`src/rtl/score_scan_pkg.sv`:
```
`default_nettype none
// ---------------------------------------------------------------------------
// Module : score_scan_pkg
// Desc   : Score RAM geometry and scanner FSM encodings shared across blocks
// Rev    : 1.0  initial release
// ---------------------------------------------------------------------------
package score_scan_pkg;

   localparam int SCORE_ADDR_W = 4;
   localparam int SCORE_DATA_W = 4;
   localparam int SCORE_RD_LAT = 1;

   typedef enum logic [1:0] {
      IDLE  = 2'd0,
      SCAN  = 2'd1,
      QUERY = 2'd2
   } scan_state_t;

endpackage
`default_nettype wire

```
`src/rtl/score_scan_acc.sv`:
```
`default_nettype none
// ---------------------------------------------------------------------------
// Module : score_scan_acc
// Desc   : Running max/ID/non-zero-count/sum over captured score entries
// Rev    : 1.0  initial release
// ---------------------------------------------------------------------------
module score_scan_acc
   import score_scan_pkg::*;
#(
   parameter int ADDR_W = SCORE_ADDR_W,
   parameter int DATA_W = SCORE_DATA_W
)(
   input  logic                     clk,
   input  logic                     reset,
   input  logic                     clear,
   input  logic                     en,
   input  logic                     publish,
   input  logic [DATA_W-1:0]        q,
   input  logic [ADDR_W-1:0]        id,
   output logic [DATA_W-1:0]        max_score,
   output logic [ADDR_W-1:0]        max_id,
   output logic [ADDR_W:0]          nz_count,
   output logic [ADDR_W+DATA_W-1:0] sum_score
);

   localparam logic [ADDR_W:0] c_nz_one = (ADDR_W+1)'(1);

   logic [DATA_W-1:0]        r_run_max;
   logic [ADDR_W-1:0]        r_run_id;
   logic [ADDR_W:0]          r_run_nz;
   logic [ADDR_W+DATA_W-1:0] r_run_sum;

   logic                     w_upd;
   logic [DATA_W-1:0]        w_nxt_max;
   logic [ADDR_W-1:0]        w_nxt_id;
   logic [ADDR_W:0]          w_nxt_nz;
   logic [ADDR_W+DATA_W-1:0] w_nxt_sum;

   // Strict compare: entries arrive in ascending ID order, so ties keep the lowest ID.
   always_comb begin
      w_upd     = en && (q > r_run_max);
      w_nxt_max = w_upd ? q  : r_run_max;
      w_nxt_id  = w_upd ? id : r_run_id;
      w_nxt_nz  = (en && (q != '0)) ? (r_run_nz + c_nz_one) : r_run_nz;
      w_nxt_sum = en ? (r_run_sum + {{ADDR_W{1'b0}}, q}) : r_run_sum;
   end

   always_ff @(posedge clk) begin
      if (reset) begin
         r_run_max <= '0;
         r_run_id  <= '0;
         r_run_nz  <= '0;
         r_run_sum <= '0;
         max_score <= '0;
         max_id    <= '0;
         nz_count  <= '0;
         sum_score <= '0;
      end else begin
         if (clear) begin
            r_run_max <= '0;
            r_run_id  <= '0;
            r_run_nz  <= '0;
            r_run_sum <= '0;
         end else begin
            r_run_max <= w_nxt_max;
            r_run_id  <= w_nxt_id;
            r_run_nz  <= w_nxt_nz;
            r_run_sum <= w_nxt_sum;
         end
         // Publishing on the final capture folds that entry in without an extra stage.
         if (publish) begin
            max_score <= w_nxt_max;
            max_id    <= w_nxt_id;
            nz_count  <= w_nxt_nz;
            sum_score <= w_nxt_sum;
         end
      end
   end

endmodule
`default_nettype wire

```
`src/rtl/score_scan.sv`:
```
`default_nettype none
// ---------------------------------------------------------------------------
// Module : score_scan
// Desc   : Score RAM scanner (max/ID/count/sum) with single-ID lookup port
// Rev    : 1.0  initial release
// ---------------------------------------------------------------------------
module score_scan
   import score_scan_pkg::*;
#(
   parameter int ADDR_W = SCORE_ADDR_W,
   parameter int DATA_W = SCORE_DATA_W,
   parameter int RD_LAT = SCORE_RD_LAT
)(
   input  logic                     clk,
   input  logic                     reset,
   input  logic                     start,
   input  logic                     query_req,
   input  logic [ADDR_W-1:0]        query_id,
   input  logic [DATA_W-1:0]        ram_q,
   output logic [ADDR_W-1:0]        ram_address,
   output logic                     busy,
   output logic                     done,
   output logic [DATA_W-1:0]        max_score,
   output logic [ADDR_W-1:0]        max_id,
   output logic [ADDR_W:0]          nz_count,
   output logic [ADDR_W+DATA_W-1:0] sum_score,
   output logic [DATA_W-1:0]        query_score,
   output logic                     query_valid
);

   localparam logic [ADDR_W-1:0] c_last_addr = '1;
   localparam logic [ADDR_W-1:0] c_addr_one  = ADDR_W'(1);

   scan_state_t       r_state;
   scan_state_t       w_next_state;

   logic [ADDR_W-1:0] r_addr;
   logic              r_addr_done;
   logic              r_q_issued;
   logic              r_busy;
   logic              r_done;
   logic              r_qvalid;
   logic [DATA_W-1:0] r_qscore;
   logic [RD_LAT-1:0] r_vld_sr;
   logic [RD_LAT-1:0] r_qvld_sr;
   logic [ADDR_W-1:0] r_id_sr [RD_LAT];

   logic              w_start_scan;
   logic              w_start_query;
   logic              w_scan_issue;
   logic              w_q_issue;
   logic              w_take;
   logic              w_take_last;
   logic              w_q_take;

   assign w_scan_issue = (r_state == SCAN) && !r_addr_done;
   assign w_q_issue    = (r_state == QUERY) && !r_q_issued;
   assign w_take       = r_vld_sr[RD_LAT-1];
   assign w_take_last  = w_take && (r_id_sr[RD_LAT-1] == c_last_addr);
   assign w_q_take     = r_qvld_sr[RD_LAT-1];

   always_ff @(posedge clk) begin
      if (reset) r_state <= IDLE;
      else       r_state <= w_next_state;
   end

   always_comb begin
      w_next_state  = r_state;
      w_start_scan  = 1'b0;
      w_start_query = 1'b0;
      case (r_state)
         IDLE: begin
            if (start) begin
               w_next_state = SCAN;
               w_start_scan = 1'b1;
            end else if (query_req) begin
               w_next_state  = QUERY;
               w_start_query = 1'b1;
            end
         end
         SCAN:    if (w_take_last) w_next_state = IDLE;
         QUERY:   if (w_q_take)    w_next_state = IDLE;
         default: w_next_state = IDLE;
      endcase
   end

   always_ff @(posedge clk) begin
      if (reset) begin
         r_addr      <= '0;
         r_addr_done <= 1'b0;
         r_q_issued  <= 1'b0;
         r_busy      <= 1'b0;
         r_done      <= 1'b0;
         r_qvalid    <= 1'b0;
         r_qscore    <= '0;
         r_vld_sr    <= '0;
         r_qvld_sr   <= '0;
         for (int i = 0; i < RD_LAT; i++) r_id_sr[i] <= '0;
      end else begin
         r_busy   <= (w_next_state != IDLE);
         r_done   <= w_take_last;
         r_qvalid <= w_q_take;
         if (w_q_take) r_qscore <= ram_q;

         // Tags enter when an address has been on the bus for one cycle, so they
         // emerge exactly when the RAM returns that address's data.
         r_vld_sr[0]  <= w_scan_issue;
         r_qvld_sr[0] <= w_q_issue;
         r_id_sr[0]   <= r_addr;
         for (int i = 1; i < RD_LAT; i++) begin
            r_vld_sr[i]  <= r_vld_sr[i-1];
            r_qvld_sr[i] <= r_qvld_sr[i-1];
            r_id_sr[i]   <= r_id_sr[i-1];
         end

         if (w_start_scan) begin
            r_addr      <= '0;
            r_addr_done <= 1'b0;
         end else if (w_start_query) begin
            r_addr     <= query_id;
            r_q_issued <= 1'b0;
         end else if (w_scan_issue) begin
            if (r_addr == c_last_addr) r_addr_done <= 1'b1;
            else                       r_addr      <= r_addr + c_addr_one;
         end
         if (w_q_issue) r_q_issued <= 1'b1;
      end
   end

   score_scan_acc #(
      .ADDR_W (ADDR_W),
      .DATA_W (DATA_W)
   ) u_acc (
      .clk       (clk),
      .reset     (reset),
      .clear     (w_start_scan),
      .en        (w_take),
      .publish   (w_take_last),
      .q         (ram_q),
      .id        (r_id_sr[RD_LAT-1]),
      .max_score (max_score),
      .max_id    (max_id),
      .nz_count  (nz_count),
      .sum_score (sum_score)
   );

   assign ram_address = r_addr;
   assign busy        = r_busy;
   assign done        = r_done;
   assign query_score = r_qscore;
   assign query_valid = r_qvalid;

endmodule
`default_nettype wire

```
`config.mk`:
```
export PLATFORM = ihp-sg13g2
export DESIGN_NAME = score_scan
export DESIGN_NICKNAME = d
export VERILOG_FILES = /design/src/rtl/score_scan_pkg.sv /design/src/rtl/score_scan_acc.sv /design/src/rtl/score_scan.sv
export SDC_FILE = /design/constraint.sdc
export NUM_CORES = 1
export LEC_CHECK = 0
export BUFFER_PORTS_ARGS = -buffer_cell sg13g2_buf_2
export CAP_MARGIN = 20
export CORE_MARGIN = 20
export CORE_UTILIZATION = 51
export CTS_CLUSTER_DIAMETER = 80
export DETAILED_ROUTE_END_ITERATION = 10
export PLACE_DENSITY = 0.77
export SLEW_MARGIN = 30
export SYNTH_ARGS = -nofsm -noshare
export SYNTH_HDL_FRONTEND = slang
export SYNTH_SLANG_ARGS = --single-unit
export TNS_END_PERCENT = 50
```
`constraint.sdc`:
```
create_clock -name clk -period 1.3 [get_ports clk]
set_clock_uncertainty 0.2 [all_clocks]
set_input_delay 0.065 -clock clk [delete_from_list [all_inputs] [get_ports clk]]
set_output_delay 0.065 -clock clk [all_outputs]
set_load 0.03 [all_outputs]
```
# After elaboration in Yosys (flattened, before gate mapping)
# Memory sizes are Yosys's and may differ from the RTL's.
# Cells that the tools add are included.
[totals]
elab_cells = 72
output_inout_bits = 32
latch_bits = 0
inputBits = 12
mem_bits_ro = 0
mem_count = 1
reg_bits = 59
mem_bits_rw = 4
[op_classes]
add_sub_neg = 3
mux = 25
bitwise = 1
n_div = 0
eq_ne = 6
shifts = 0
n_reduce_logical = 17
multipliers = 0
order_cmp = 1
[memory_table]
columns = ["name", "depth", "word_bits", "rd", "rd_ports_with_merged_regs", "write_ports", "line", "text"]
rows = [
  ["r_id_sr", 1, 4, 1, 0, 1, "score_scan.sv:46", "logic [ADDR_W-1:0] r_id_sr [RD_LAT];"],
]
[ops]
columns = ["cell", "count"]
rows = [
  ["4-bit 2-to-1 mux", 6],
  ["1-bit 2-to-1 mux", 12],
  ["8-bit by 4-bit adder with 8-bit output", 1],
  ["4-bit equality test, second input constant", 2],
  ["2-bit 2-to-1 mux", 4],
  ["8-bit 2-to-1 mux", 1],
  ["2-bit case mux with 3 select lines", 1],
  ["2-bit nonzero test", 3],
  ["5-bit by 1-bit adder with 5-bit output, second input constant", 1],
  ["1-bit logical AND", 5],
  ["5-bit 2-to-1 mux", 1],
  ["4-bit by 1-bit adder with 4-bit output, second input constant", 1],
  ["4-bit > comparator", 1],
  ["2-bit inequality test, second input constant", 2],
  ["2-bit AND reduction", 2],
  ["4-bit nonzero test", 1],
  ["4-bit OR reduction", 1],
  ["3-bit AND reduction", 1],
  ["2-bit by 1-bit equality test with 1-bit output, second input constant", 1],
  ["2-bit equality test, second input constant", 1],
  ["1-bit zero test", 2],
  ["2-bit zero test", 1],
  ["2-bit OR reduction", 1],
  ["1-bit inverter", 1],
]

# Depth between registers and ports, before layout
# Gate-level depths: netlist of run 1.
[logic_depth]
word_depth = 6
mapped_depth = 7
mapped_depth_nobuf = 6

# Modules after synthesis
# A second synthesis of run 1 with hierarchy kept.
[hier_totals]
hier_cells = 296
area_unflattened_um2 = 5305.2
[modules_own_cells]
columns = ["mod", "instances", "area_per_inst_um2", "cells_per_inst", "seq_area_each_um2"]
rows = [
  ["score_scan_acc", 1, 3661.4, 208, 2057.5],
  ["score_scan", 1, 1643.8, 88, 1028.8],
]

# Worst setup path before layout of run 1
# Ideal clock, no wire load.
[synth_timing]
kind = "register to register"
from = "register u_acc.r_run_max[1]"
to = "register u_acc.max_score[1]"
setup_time_ns = 0.119
arrival_ns = 1.040
required_time_ns = 0.981
path_buffers = 0
period_less_slack_ns = 1.359
path_stages_with_launch = 7
slack_ns = -0.059
cell_sequence = "dfrbpq_1 > nand2b_2 > a221oi_1 > o21ai_1 > nor2_2 > mux2_1 > a21o_1"
[synth_via]
elab_chain_len = 3
[synth_lines]
columns = ["element", "line", "text"]
rows = [
  ["start, declared", "score_scan_acc.sv:28", "logic [DATA_W-1:0] r_run_max;"],
  ["start signal, assigned", "score_scan_acc.sv:65", "r_run_max <= w_nxt_max;"],
  ["4-bit > comparator", "score_scan_acc.sv:41", "w_upd = en && (q > r_run_max);"],
  ["1-bit logical AND", "score_scan_acc.sv:41", ""],
  ["4-bit 2-to-1 mux (*)", "score_scan_acc.sv:42", "w_nxt_max = w_upd ? q : r_run_max;"],
  ["end signal, assigned", "score_scan_acc.sv:72", "max_score <= w_nxt_max;"],
  ["end, declared", "score_scan_acc.sv:20", "output logic [DATA_W-1:0] max_score,"],
]
# Mark *: on every way between the ends. The rest lies on a longest branch, timed or not.
# A chain may end at the register's enable or synchronous reset.

# Final worst setup path of run 1
[layout_timing]
from = "register u_acc.r_run_max[1]"
to = "register u_acc.max_score[0]"
[layout_via]
elab_chain_len = 3
[layout_lines]
columns = ["element", "line"]
rows = [
  ["4-bit > comparator", "score_scan_acc.sv:41"],
  ["1-bit logical AND", "score_scan_acc.sv:41"],
  ["4-bit 2-to-1 mux", "score_scan_acc.sv:42"],
]
# Every way passes these cells.

==> results, run 1 <==
- At the later pin of the worst-skew pair, clock insertion delay measures 0.33 ns.
- The worst setup path is launched from a flip-flop.
- The number of max-fanout violations in the final report is 1.
- CTS built an H-tree with a depth of 4.
- The maximum count of clock buffers along a single path is 2.
- VDD sags by at most 0.00450 V.
- The checks that failed: max-fanout violations, negative setup slack.
- The half-perimeter wire length of the detailed placement result is 7.08 mm.
- The cell count after synthesis came out at 302.
- For this run the aggregate overflow at the end of global routing stands at 0.
- The average instance in the mapped netlist occupies 17.6 µm².
- The cell at the root of the clock tree is buf_4.
- The area of the die is 20200 µm².
- The detailed router finished its first iteration with 179 violations.
- Setup repair after global routing could not meet its margin everywhere.
- The finished layout holds 464 standard cells, fillers aside.
- The global-route total usage across every layer is 0.0693.
- Entering global routing, the biggest net connects 17 pins.
- Summed over all cells, the static leakage comes to 223 nW.
- At the end of the flow the core is filled with cells to 0.713.
- The flow ran to the end, but the final reports show violations.
- The detail route stage leaves a number of antenna-violating nets equal to 0.
- The required time reported for the critical path endpoint is 1.32 ns.
- The standard cell with the maximum stage delay on the critical path is mux2_1.
- The final critical-path setup slack is -0.103 ns.
- The initial antenna violation count was 0.
- The final RePlAce weighted congestion is 0.495.
- After synthesis the netlist holds a flip-flop and latch count of 63.
- The wire length reported by the detailed router is 9.79 mm.
- In this design, the stage delay of the slowest critical-path cell is 0.20 ns.
- After detailed routing, the number of vias per cell comes to 5.23.
- The number of pins exceeding their max-slew limit in the final report was 0.
- The antenna diode instance count is 0.
- Leaving out fill and tap cells, the most frequent cells in the layout are tiehi (63), dfrbpq_1 (59), buf_2 (46).
- At the end of the flow, the number of nets in the layout was 477.
- The overall via count from detail_route is 2427.
- The path category of the worst min-delay check is in -> reg.
- The highest fanout seen on the critical path is 3.
- The peak clock frequency supported by timing is 713 MHz.
- The number of hold violations in the final report is 0.
- In this run the tool buffered the top-level ports with 43 buffer cells.
- The clock period minus final worst setup slack is 1.40 ns.
- The worst hold slack is 0.0231 ns.
- The cell class contributing the biggest share of worst-path delay is compound AO/OA/AOI/OAI gates.
- The CTS tree is built.
- The total buffers and inverters traversed by the critical path is 0.
- The most frequent standard cell in the layout excluding fill and tap cells is tiehi.
- The average detailed-routed wire length per instance is 21.1 µm.
- In this run the horizontal extent of the chip is 142 µm.
- The total instance count after detailed placement is 430.
- Headroom to the max-slew limit came out at 0.902.
- After clock tree synthesis, the clock-pin slew on the worst setup and hold paths is 0.03 ns.
- At the worst endpoint, the arrival time is 1.42 ns.
- The max-cap check violation count is 0.
- The capturing element type of the critical path is a flip-flop.
- Traced cell by cell, the critical path runs through nand2b_2 > a221oi_1 > o21ai_1 > nor2_2 > mux2_1 > a21o_1.
- For this run, design rule violations remaining after detail routing come to 0.
- For this design the top-level I/O count stands at 44.
- The number of clock sinks is 63.
- The combined area of all synthesized cells is 5330 µm².
- Of the synthesized area, sequential elements account for 0.579.
- The count of synthesis-stage warnings from yosys is 1.
- The via count of the first global-routing pass is 2469.
- The path type of the worst setup path is reg -> reg.
- The power per unit of standard cell area is 617 nW/µm².
- The effective utilization at floorplan is 0.533.
- Row generation in the floorplan step produced 26 rows.
- The flow inserted 0 tap cells.
- The global-route wire length before repair is 15.1 mm.
- Setup violations remaining at the end of the flow were counted as 12.
- The count of TritonRoute iterations in the first routing pass is 4.
- The die span in y is 142 µm.
- The count of cell types in the netlist is 29.
- The share of the clock period used by the worst path after layout is 1.08.
- Compared with the post-synthesis result, the final layout area differs by 33.8%.
- For the pin with the worst max-slew slack, the measured transition is 0.246 ns.
- The fraction of layout cells with a size suffix above 1 is 0.196.
- The total clock buffers created by CTS is 17.
- The core region area is 10000 µm².
## what timing repair did
item                                   CTS  global route
setup endpoints to repair               10            24
hold buffers                            13             0
resized for setup                        4            16
setup buffers                            4             2
endpoints found under the hold margin   37             0
pin swaps                                1            15
## cell families after synthesis
kind of cell | count (synthesis) | synth area share
other | 1 | 0.00136
and+or+nand+nor | 130 | 0.208
AOI/OAI and AO/OA | 60 | 0.108
DFF | 63 | 0.579
muxes | 5 | 0.0170
xor gates and xnor gates | 20 | 0.0545
buffers and inverters | 23 | 0.0320
## path summary, 6_finish.rpt
check	from	slack, ns	cells after the start	endpoint
max	u_acc.r_run_max[1]	-0.10	6	u_acc.max_score[0]
min	ram_q[2]	0.02	5	u_acc.r_run_nz[0]
max reg2reg	u_acc.r_run_max[1]	-0.10	6	u_acc.max_score[0]
min reg2reg	r_q_issued	0.07	1	r_qvld_sr
## cells in the mapped netlist
cell       n  area, µm²
dfrbpq_1  63       3090
nor2_1    38        276
a21oi_1   29        263
nand2_1   27        196
o21ai_1   23        209
nor3_1    16        145
buf_1     15        109
xnor2_1   14        203
nor2b_1   11       99.8
nand2b_1  10       90.7
and2_1     7       63.5
inv_1      7       38.1
nand3_1    6       54.4
xor2_1     6       87.1
mux2_1     5       90.7
a21o_1     4       50.8
nand3b_1   3       38.1
nand4_1    3       32.7
a221oi_1   2       29.0
a22oi_1    2       21.7
and4_1     2       29.0
or2_1      2       18.1
buf_8      1       23.6
nand2b_2   1       14.5
nor2_2     1       10.9
nor2b_2    1       12.7
or3_1      1       12.7
or4_1      1       14.5
tiehi      1       7.26
## stage by stage
stage / setup TNS (ns) / total power, W / setup WS (ns) / cell area, µm²
final: -0.523 / 0.00440 / -0.103 / 7130
after global routing: -1.59 / 0.00453 / -0.162 / 7130
after floorplan: -0.146 / 0.00285 / -0.0485 / 5780
after global placement: -0.0893 / 0.00293 / -0.0310 / 6400
after detailed placement: -0.175 / 0.00293 / -0.0497 / 6400
after CTS: -0.0792 / 0.00441 / -0.0383 / 7060
## routing by layer
layer | vias up | wire length [µm] | global-route usage
Metal1 | 1321 | - | -
Metal2 | 1041 | 5460 | 0.184
Metal3 | 63 | 3960 | 0.103
Metal4 | 2 | 364 | 0
Metal5 | - | 2 | 0
## state kept, by name, summed over array words and instances, names as in the netlist, 5 cells and up
| register | count |
|---|---|
| u_acc.nz_count | 5 |
| u_acc.r_run_sum | 8 |
| u_acc.sum_score | 8 |
| u_acc.r_run_nz | 5 |
## power breakdown
part	switching (W)	internal, W	total, W
logic	0.000146	0.000109	0.000255
clock network	0.000524	0.000928	0.00145
registers	0.0000171	0.00267	0.00269
total	0.000688	0.00371	0.00440
## tightest hold or removal path: cells and delay by family
kind / cells / cell delay, ns
xor gates and xnor gates: 1 / 0.11
and+or+nand+nor: 3 / 0.26
buffers and inverters: 1 / 0.09
## cell type report
type                    instances  area [µm²]
inverters                       7        38.1
fillers                       457        2870
flip-flops and latches         63        3090
clock buffers                  17         392
clock inverters                 1        5.44
multi-input cells             215        2150
repair buffers                 98         992
tie cells                      63         457
No activity file was read; power rests on OpenSTA's default activity.
==> run 2: changes to the inputs <==
CORE_UTILIZATION = 61   (was 51)
PLACE_DENSITY = 0.95   (was 0.77)
clock period = 1.7 ns   (was 1.3 ns; I/O delays follow)
==> results, run 2 (synthesis results as in run 1) <==
- The run finished, with violations left.
- The checks that failed: max-fanout violations.
- The die extent in x is 133 µm (-6.2%).
- The startpoint identified for the worst register-to-register timing path is r_state[0].
- The overall via count from detail_route came to 2448 (+0.87%).
- The total clock buffers created by CTS is 17 (unchanged).
- The inserted tap cell count is 0 (unchanged).
- The mean number of vias per cell is 5.50 (+5.2%).
- The standard cell with the maximum stage delay on the critical path is dlygate4sd3_1.
- The relative slew slack came to 0.837 (-0.0653).
- The startpoint kind of the worst setup timing path is a flip-flop.
- The average detailed-routed wire length per instance was 22.5 µm (+6.8%).
- The number of core rows is 24 (-7.7%).
- The final core utilization is 0.810 (+0.0969).
- The power per unit of standard cell area is 490 nW/µm² (-20%).
- The H-tree depth was 4 (unchanged).
- The die span in y is 133 µm (-6.2%).
- The largest net degree at the start of global routing is 17 (unchanged).
- The number of pins exceeding their max-slew limit in the final report is 0 (unchanged).
- The cell leakage power came to 149 nW (-33%).
- The share of the clock period used by the worst path after layout is 0.948 (-0.131).
- The via count of the first global-routing pass came to 2389 (-3.2%).
- The path type of the worst setup path is reg -> reg.
- The slew at the pin closest to its max-slew limit is 0.409 ns (+0.164 ns).
- The number of endpoints failing setup at the final stage is 0 (-12).
- The number of design-rule violations left by the first detailed-router iteration came to 180 (+0.56%).
- The global-route wire length before repair is 15.7 mm (+3.5%).
- The count of TritonRoute iterations in the first routing pass came to 4 (unchanged).
- The core region area is 8450 µm² (-16%).
- The CTS tree is built.
- The cell that appears most often on the critical path is nor2_1.
- The worst hold slack came to 0.0745 ns (+0.0514 ns).
- The cell count of the worst reg-to-reg path was 7 (+1).
- The number of hold violations in the final report is 0 (unchanged).
- The path with the worst hold slack has its endpoint at r_qvld_sr.
- The path category of the worst min-delay check is reg -> reg.
- The number of fill cells was 305 (-33%).
- In this run the critical register-to-register path is captured at ram_address[0].
- The max-cap check violation count is 0 (unchanged).
- The maximum count of clock buffers along a single path came to 2 (unchanged).
- From synthesis to final layout, the design area changed by 28.4%.
- The clock slew seen by the registers of the worst setup and hold paths came to 0.03 ns (about the same).
- The final RePlAce weighted congestion is 0.510 (+3.0%).
- The critical path goes through nor2_1 > nand3b_1 > buf_1 > nand2_1 > o21ai_1 > dlygate4sd3_1 > nor2_1.
- The peak clock frequency supported by timing came to 620 MHz (-13%).
- The aggregate global routing overflow is 0 (unchanged).
- The post-placement worst setup slack was 0.207 ns (+0.257 ns).
- The post-route DRC violation count is 0 (unchanged).
- The half-perimeter wire length of the detailed placement result is 7.08 mm (about the same).
- The endpoint arrival time on the critical path is 1.61 ns (+0.19 ns).
- Setup repair after global routing left no endpoint under its margin.
- The source-to-sink clock delay at the later pin of the worst-skew pair is 0.32 ns (about the same).
- The number of max-fanout violations in the final report came to 1 (unchanged).
- The total buffers and inverters traversed by the critical path was 2 (+2).
- The stage delay of the slowest cell on the critical path came to 0.38 ns (+0.18 ns).
- The cell class contributing the biggest share of worst-path delay is buffers and inverters.
- The remaining antenna violation count is 0 (unchanged).
- The number of clock sinks was 63 (unchanged).
- The initial antenna violation count is 0 (unchanged).
- The worst setup path is captured at a flip-flop.
- In this run the most critical hold path is launched from r_q_issued.
- The post-CTS setup repair buffer count is 0 (-4).
- The required time reported for the critical path endpoint is 1.70 ns (+0.38 ns).
- The final critical-path setup slack is 0.0879 ns (+0.191 ns).
- The global-route total usage across every layer is 0.0823 (+0.0130).
- The fraction of layout cells with a size suffix above 1 is 0.148 (-0.0478).
- The antenna diode instance count is 0 (unchanged).
- In the layout the commonest cells are dfrbpq_1 (63), tiehi (63), buf_2 (45).
- The root buffer cell chosen for the clock tree is buf_4.
- The count of cells along the worst hold path came to 1 (-4).
- The sum of negative setup slack is 0 ns (+0.523 ns).
- The worst vdd rail ir drop was 0.00327 V (-27%).
- The area of the die is 17800 µm² (-12%).
- The wire length reported by the detailed router was 10.0 mm (+2.4%).
- The number of nets in the layout is 458 (-4.0%).
- In the final layout, the registers with the most flip-flops are u_acc.r_run_sum: 8 flops, u_acc.sum_score: 8 flops.
- The count of port buffers added during placement is 43 (unchanged).
- The highest fanout seen on the critical path is 7 (+4).
- The effective utilization at floorplan is 0.631 (+0.0979).
- The worst setup slack for register-to-register paths is 0.09 ns (+0.19 ns).
- The clock period minus final worst setup slack is 1.61 ns (+0.209 ns).
- The I/O pin count is 44 (unchanged).
## run 2: changes by cell type in the layout (fill, tap and decap cells not counted), sizes merged
| cell | change |
|---|---|
| buf | -21 |
| dlygate4sd3 | +2 |
## run 2: cell type report
cell class / instances / area [µm²] / area share
clock buffer: 17 / 392 / 0.0573
clock inverter: 1 / 5.44 / 0.000796
inverter: 7 / 38.1 / 0.00557
multi-input combinational: 215 / 2070 / 0.303
sequential: 63 / 3090 / 0.451
tie: 63 / 457 / 0.0668
timing repair buffer: 79 / 791 / 0.116
## run 2: layer usage
layer	global-route usage	wire, µm
Metal5	0	0
Metal4	0.0108	735
Metal3	0.106	3710
Metal2	0.231	5580
## run 2: what timing repair did
item                                   in CTS  in global routing
setup endpoints to repair                   0                  1
gates resized for setup                     0                  1
hold buffers                               15                  0
endpoints found under the hold margin      40                  0
## run 2: worst register-to-register path, stage delays in order (launching register included)
cell           delay, ns
dfrbpq_1            0.21
nor2_1              0.13
nand3b_1            0.26
buf_1               0.16
nand2_1             0.04
o21ai_1             0.05
dlygate4sd3_1       0.38
nor2_1              0.06
## run 2: metrics by stage
step	area (µm²)	power [W]	cells
after detailed placement	6190	0.00223	412
after global placement	6190	0.00222	412
after floorplan	5780	0.00218	364
after global routing	6840	0.00345	445
after CTS	6830	0.00336	445
final	6840	0.00335	445
## run 2: how the worst max path moves through the flow
| stage | from | to | slack (ns) | cells after the start |
|---|---|---|---|---|
| 2_1_floorplan | u_acc.r_run_max[1] | u_acc.max_score[1] | 0.34 | 6 |
| 3_3_place_gp | ram_q[2] | u_acc.r_run_id[1] | 0.27 | 8 |
| 3_5_place_dp | ram_q[2] | u_acc.r_run_id[1] | 0.21 | 8 |
| 4_1_cts | ram_address[1] | ram_address[0] | 0.09 | 7 |
| 5_1_grt | r_state[0] | ram_address[0] | 0.03 | 7 |
| 6_report | r_state[0] | ram_address[0] | 0.09 | 7 |
## run 2: report_power, final
part | switching [W] | internal [W] | total (W)
clock network | 0.000400 | 0.000708 | 0.00111
registers | 0.0000185 | 0.00204 | 0.00206
logic | 0.000106 | 0.0000783 | 0.000185
total | 0.000525 | 0.00283 | 0.00335
==> run 3: changes to the inputs <==
CAP_MARGIN = not set   (was 20)
CORE_MARGIN = not set   (was 20)
CTS_CLUSTER_SIZE = 6   (was not set)
==> results, run 3 (synthesis results as in run 1) <==
- The worst setup path is captured at a flip-flop.
- The power per unit of standard cell area is 487 nW/µm² (-0.61%).
- The final reports fail on max-fanout violations.
- The stage delay of the slowest cell on the critical path is 0.37 ns (about the same).
- TritonCTS built the clock tree.
- The cell leakage power is 146 nW (-2.2%).
- The cell count of the worst reg-to-reg path is 7 (unchanged).
- The H-tree depth is 4 (unchanged).
- The effective utilization at floorplan was 0.631 (unchanged).
- Walking the worst path, the cells encountered are dlygate4sd3_1 > buf_2 > nand2b_1 > a221oi_1 > o21ai_1 > nor2_2 > buf_1 > nand2_1 > a21oi_1.
- The final total power came to 0.00335 W (-0.25%).
- Setup repair after global routing left no endpoint under its margin.
- The number of pins exceeding their max-slew limit in the final report is 0 (unchanged).
- The worst setup path is of the in -> reg kind.
- The number of nets in the layout is 462 (+0.87%).
- The run finished, with violations left.
- The mean number of vias per cell was 5.64 (+2.6%).
- The fraction of layout cells with a size suffix above 1 came to 0.143 (-0.00578).
- The antenna diode instance count is 0 (unchanged).
- The max-cap check violation count is 0 (unchanged).
- The source-to-sink clock delay at the later pin of the worst-skew pair is 0.33 ns (about the same).
- The global-route wire length before repair is 16.2 mm (+3.6%).
- The relative slew slack was 0.879 (+0.0423).
- The tree is rooted in a buf_4.
- The count of TritonRoute iterations in the first routing pass was 4 (unchanged).
- The die span in y is 128 µm (-3.7%).
- The slew at the pin closest to its max-slew limit is 0.303 ns (-0.106 ns).
- The required time reported for the critical path endpoint was 1.70 ns (about the same).
- The I/O pin count was 44 (unchanged).
- The path category of the worst min-delay check is reg -> reg.
- The number of design-rule violations left by the first detailed-router iteration is 202 (+12%).
- The critical path depth was 9 (+2).
- The die extent in x is 128 µm (-3.7%).
- The global-route total usage across every layer came to 0.0921 (+0.00979).
- The maximum count of clock buffers along a single path is 2 (unchanged).
- Relative to the synthesized area, the layout overhead comes to 28.9%.
- The count of cells along the worst hold path is 1 (unchanged).
- The clock slew seen by the registers of the worst setup and hold paths is 0.03 ns (about the same).
- The number of hold violations in the final report came to 0 (unchanged).
- The via count of the first global-routing pass is 2508 (+5.0%).
- The largest registers in the layout are u_acc.r_run_sum: 8 flops, u_acc.sum_score: 8 flops.
- The clock period minus final worst setup slack was 1.59 ns (-0.0222 ns).
- The core region area is 8450 µm² (unchanged).
- The aggregate global routing overflow is 0 (unchanged).
- The total buffers and inverters traversed by the critical path is 3 (+1).
- The sum of negative setup slack came to 0 ns (unchanged).
- For this design, the slowest cell found on the critical path is dlygate4sd3_1.
- The number of max-fanout violations in the final report is 1 (unchanged).
- The half-perimeter wire length of the detailed placement result is 7.37 mm (+4.1%).
- The initial antenna violation count is 0 (unchanged).
- The largest net degree at the start of global routing is 17 (unchanged).
- The peak clock frequency supported by timing is 629 MHz (+1.4%).
- The wire length reported by the detailed router is 10.4 mm (+3.4%).
- STA classifies the critical path startpoint as an input pin.
- The endpoint arrival time on the critical path is 1.59 ns (-0.02 ns).
- The average detailed-routed wire length per instance is 23.1 µm (+2.5%).
- The final RePlAce weighted congestion is 0.490 (-3.8%).
- The inserted tap cell count is 0 (unchanged).
- The area of the die is 16500 µm² (-7.4%).
- Grouping stages by cell kind, the critical path spends the most delay in buffers and inverters.
- The number of clock sinks was 63 (unchanged).
- The library cells used most frequently in the layout, excluding fill and tap cells, are dfrbpq_1 (63), tiehi (63), buf_2 (43).
- The total clock buffers created by CTS was 17 (unchanged).
- The overall via count from detail_route was 2534 (+3.5%).
- The count of port buffers added during placement is 43 (unchanged).
- The post-route DRC violation count is 0 (unchanged).
- The number of endpoints failing setup at the final stage is 0 (unchanged).
- The worst vdd rail ir drop is 0.00333 V (+1.8%).
- The number of core rows is 24 (unchanged).
- The share of the clock period used by the worst path after layout is 0.935 (-0.0130).
- The remaining antenna violation count is 0 (unchanged).
- The highest fanout seen on the critical path is 8 (+1).
==> run 3: where the power goes <==
part / total [W] / internal, W / switching, W
clock network: 0.00110 / 0.000709 / 0.000389
registers: 0.00206 / 0.00204 / 0.0000187
logic: 0.000187 / 0.0000774 / 0.000110
total: 0.00335 / 0.00283 / 0.000517
==> run 3: layout make-up <==
class                      count  area (µm²)
sequential                    63        3090
timing repair buffer          83         816
tie                           63         457
clock buffer                  17         392
inverter                       7        38.1
multi-input combinational    215        2070
fill                         313        1580
clock inverter                 1        5.44
==> run 3: per-stage QoR <==
stage	instances	utilization	hold WS (ns)	instance area [µm²]	setup slack [ns]
finish	449	0.813	0.0710	6870	0.110
global route	449	0.813	0.0916	6870	0.0000163
CTS	446	0.809	0.0750	6840	0.0454
detailed placement	413	0.733	0.0649	6190	0.244
global placement	413	0.733	0.0479	6190	0.296
floorplan	364	-	-0.00924	5780	0.341
==> run 3: worst paths after layout <==
check	start	endpoint	slack, ns
min reg2reg	r_q_issued	r_qvld_sr	0.07
min	r_q_issued	r_qvld_sr	0.07
max reg2reg	r_state[0]	ram_address[0]	0.12
max	ram_q[0]	u_acc.r_run_id[1]	0.11
==> run 3: layer usage <==
metal / track usage / routed length [µm]
Metal5: 0 / 14
Metal4: 0.00606 / 627
Metal3: 0.123 / 3870
Metal2: 0.257 / 5850
==> run 3: worst register-to-register path: stages, from the launching register on <==
cell           delay (ns)
dfrbpq_1             0.21
nor2_1               0.12
nand3b_1             0.24
buf_1                0.15
nand2_1              0.05
o21ai_1              0.05
nor2_1               0.07
dlygate4sd3_1        0.38
==> run 3: what timing repair did <==
action                                 CTS  global route
endpoints found under the hold margin   39             0
setup endpoints to repair                0             1
gates resized for setup                  0             1
hold buffers                            15             0
setup buffers                            0             3
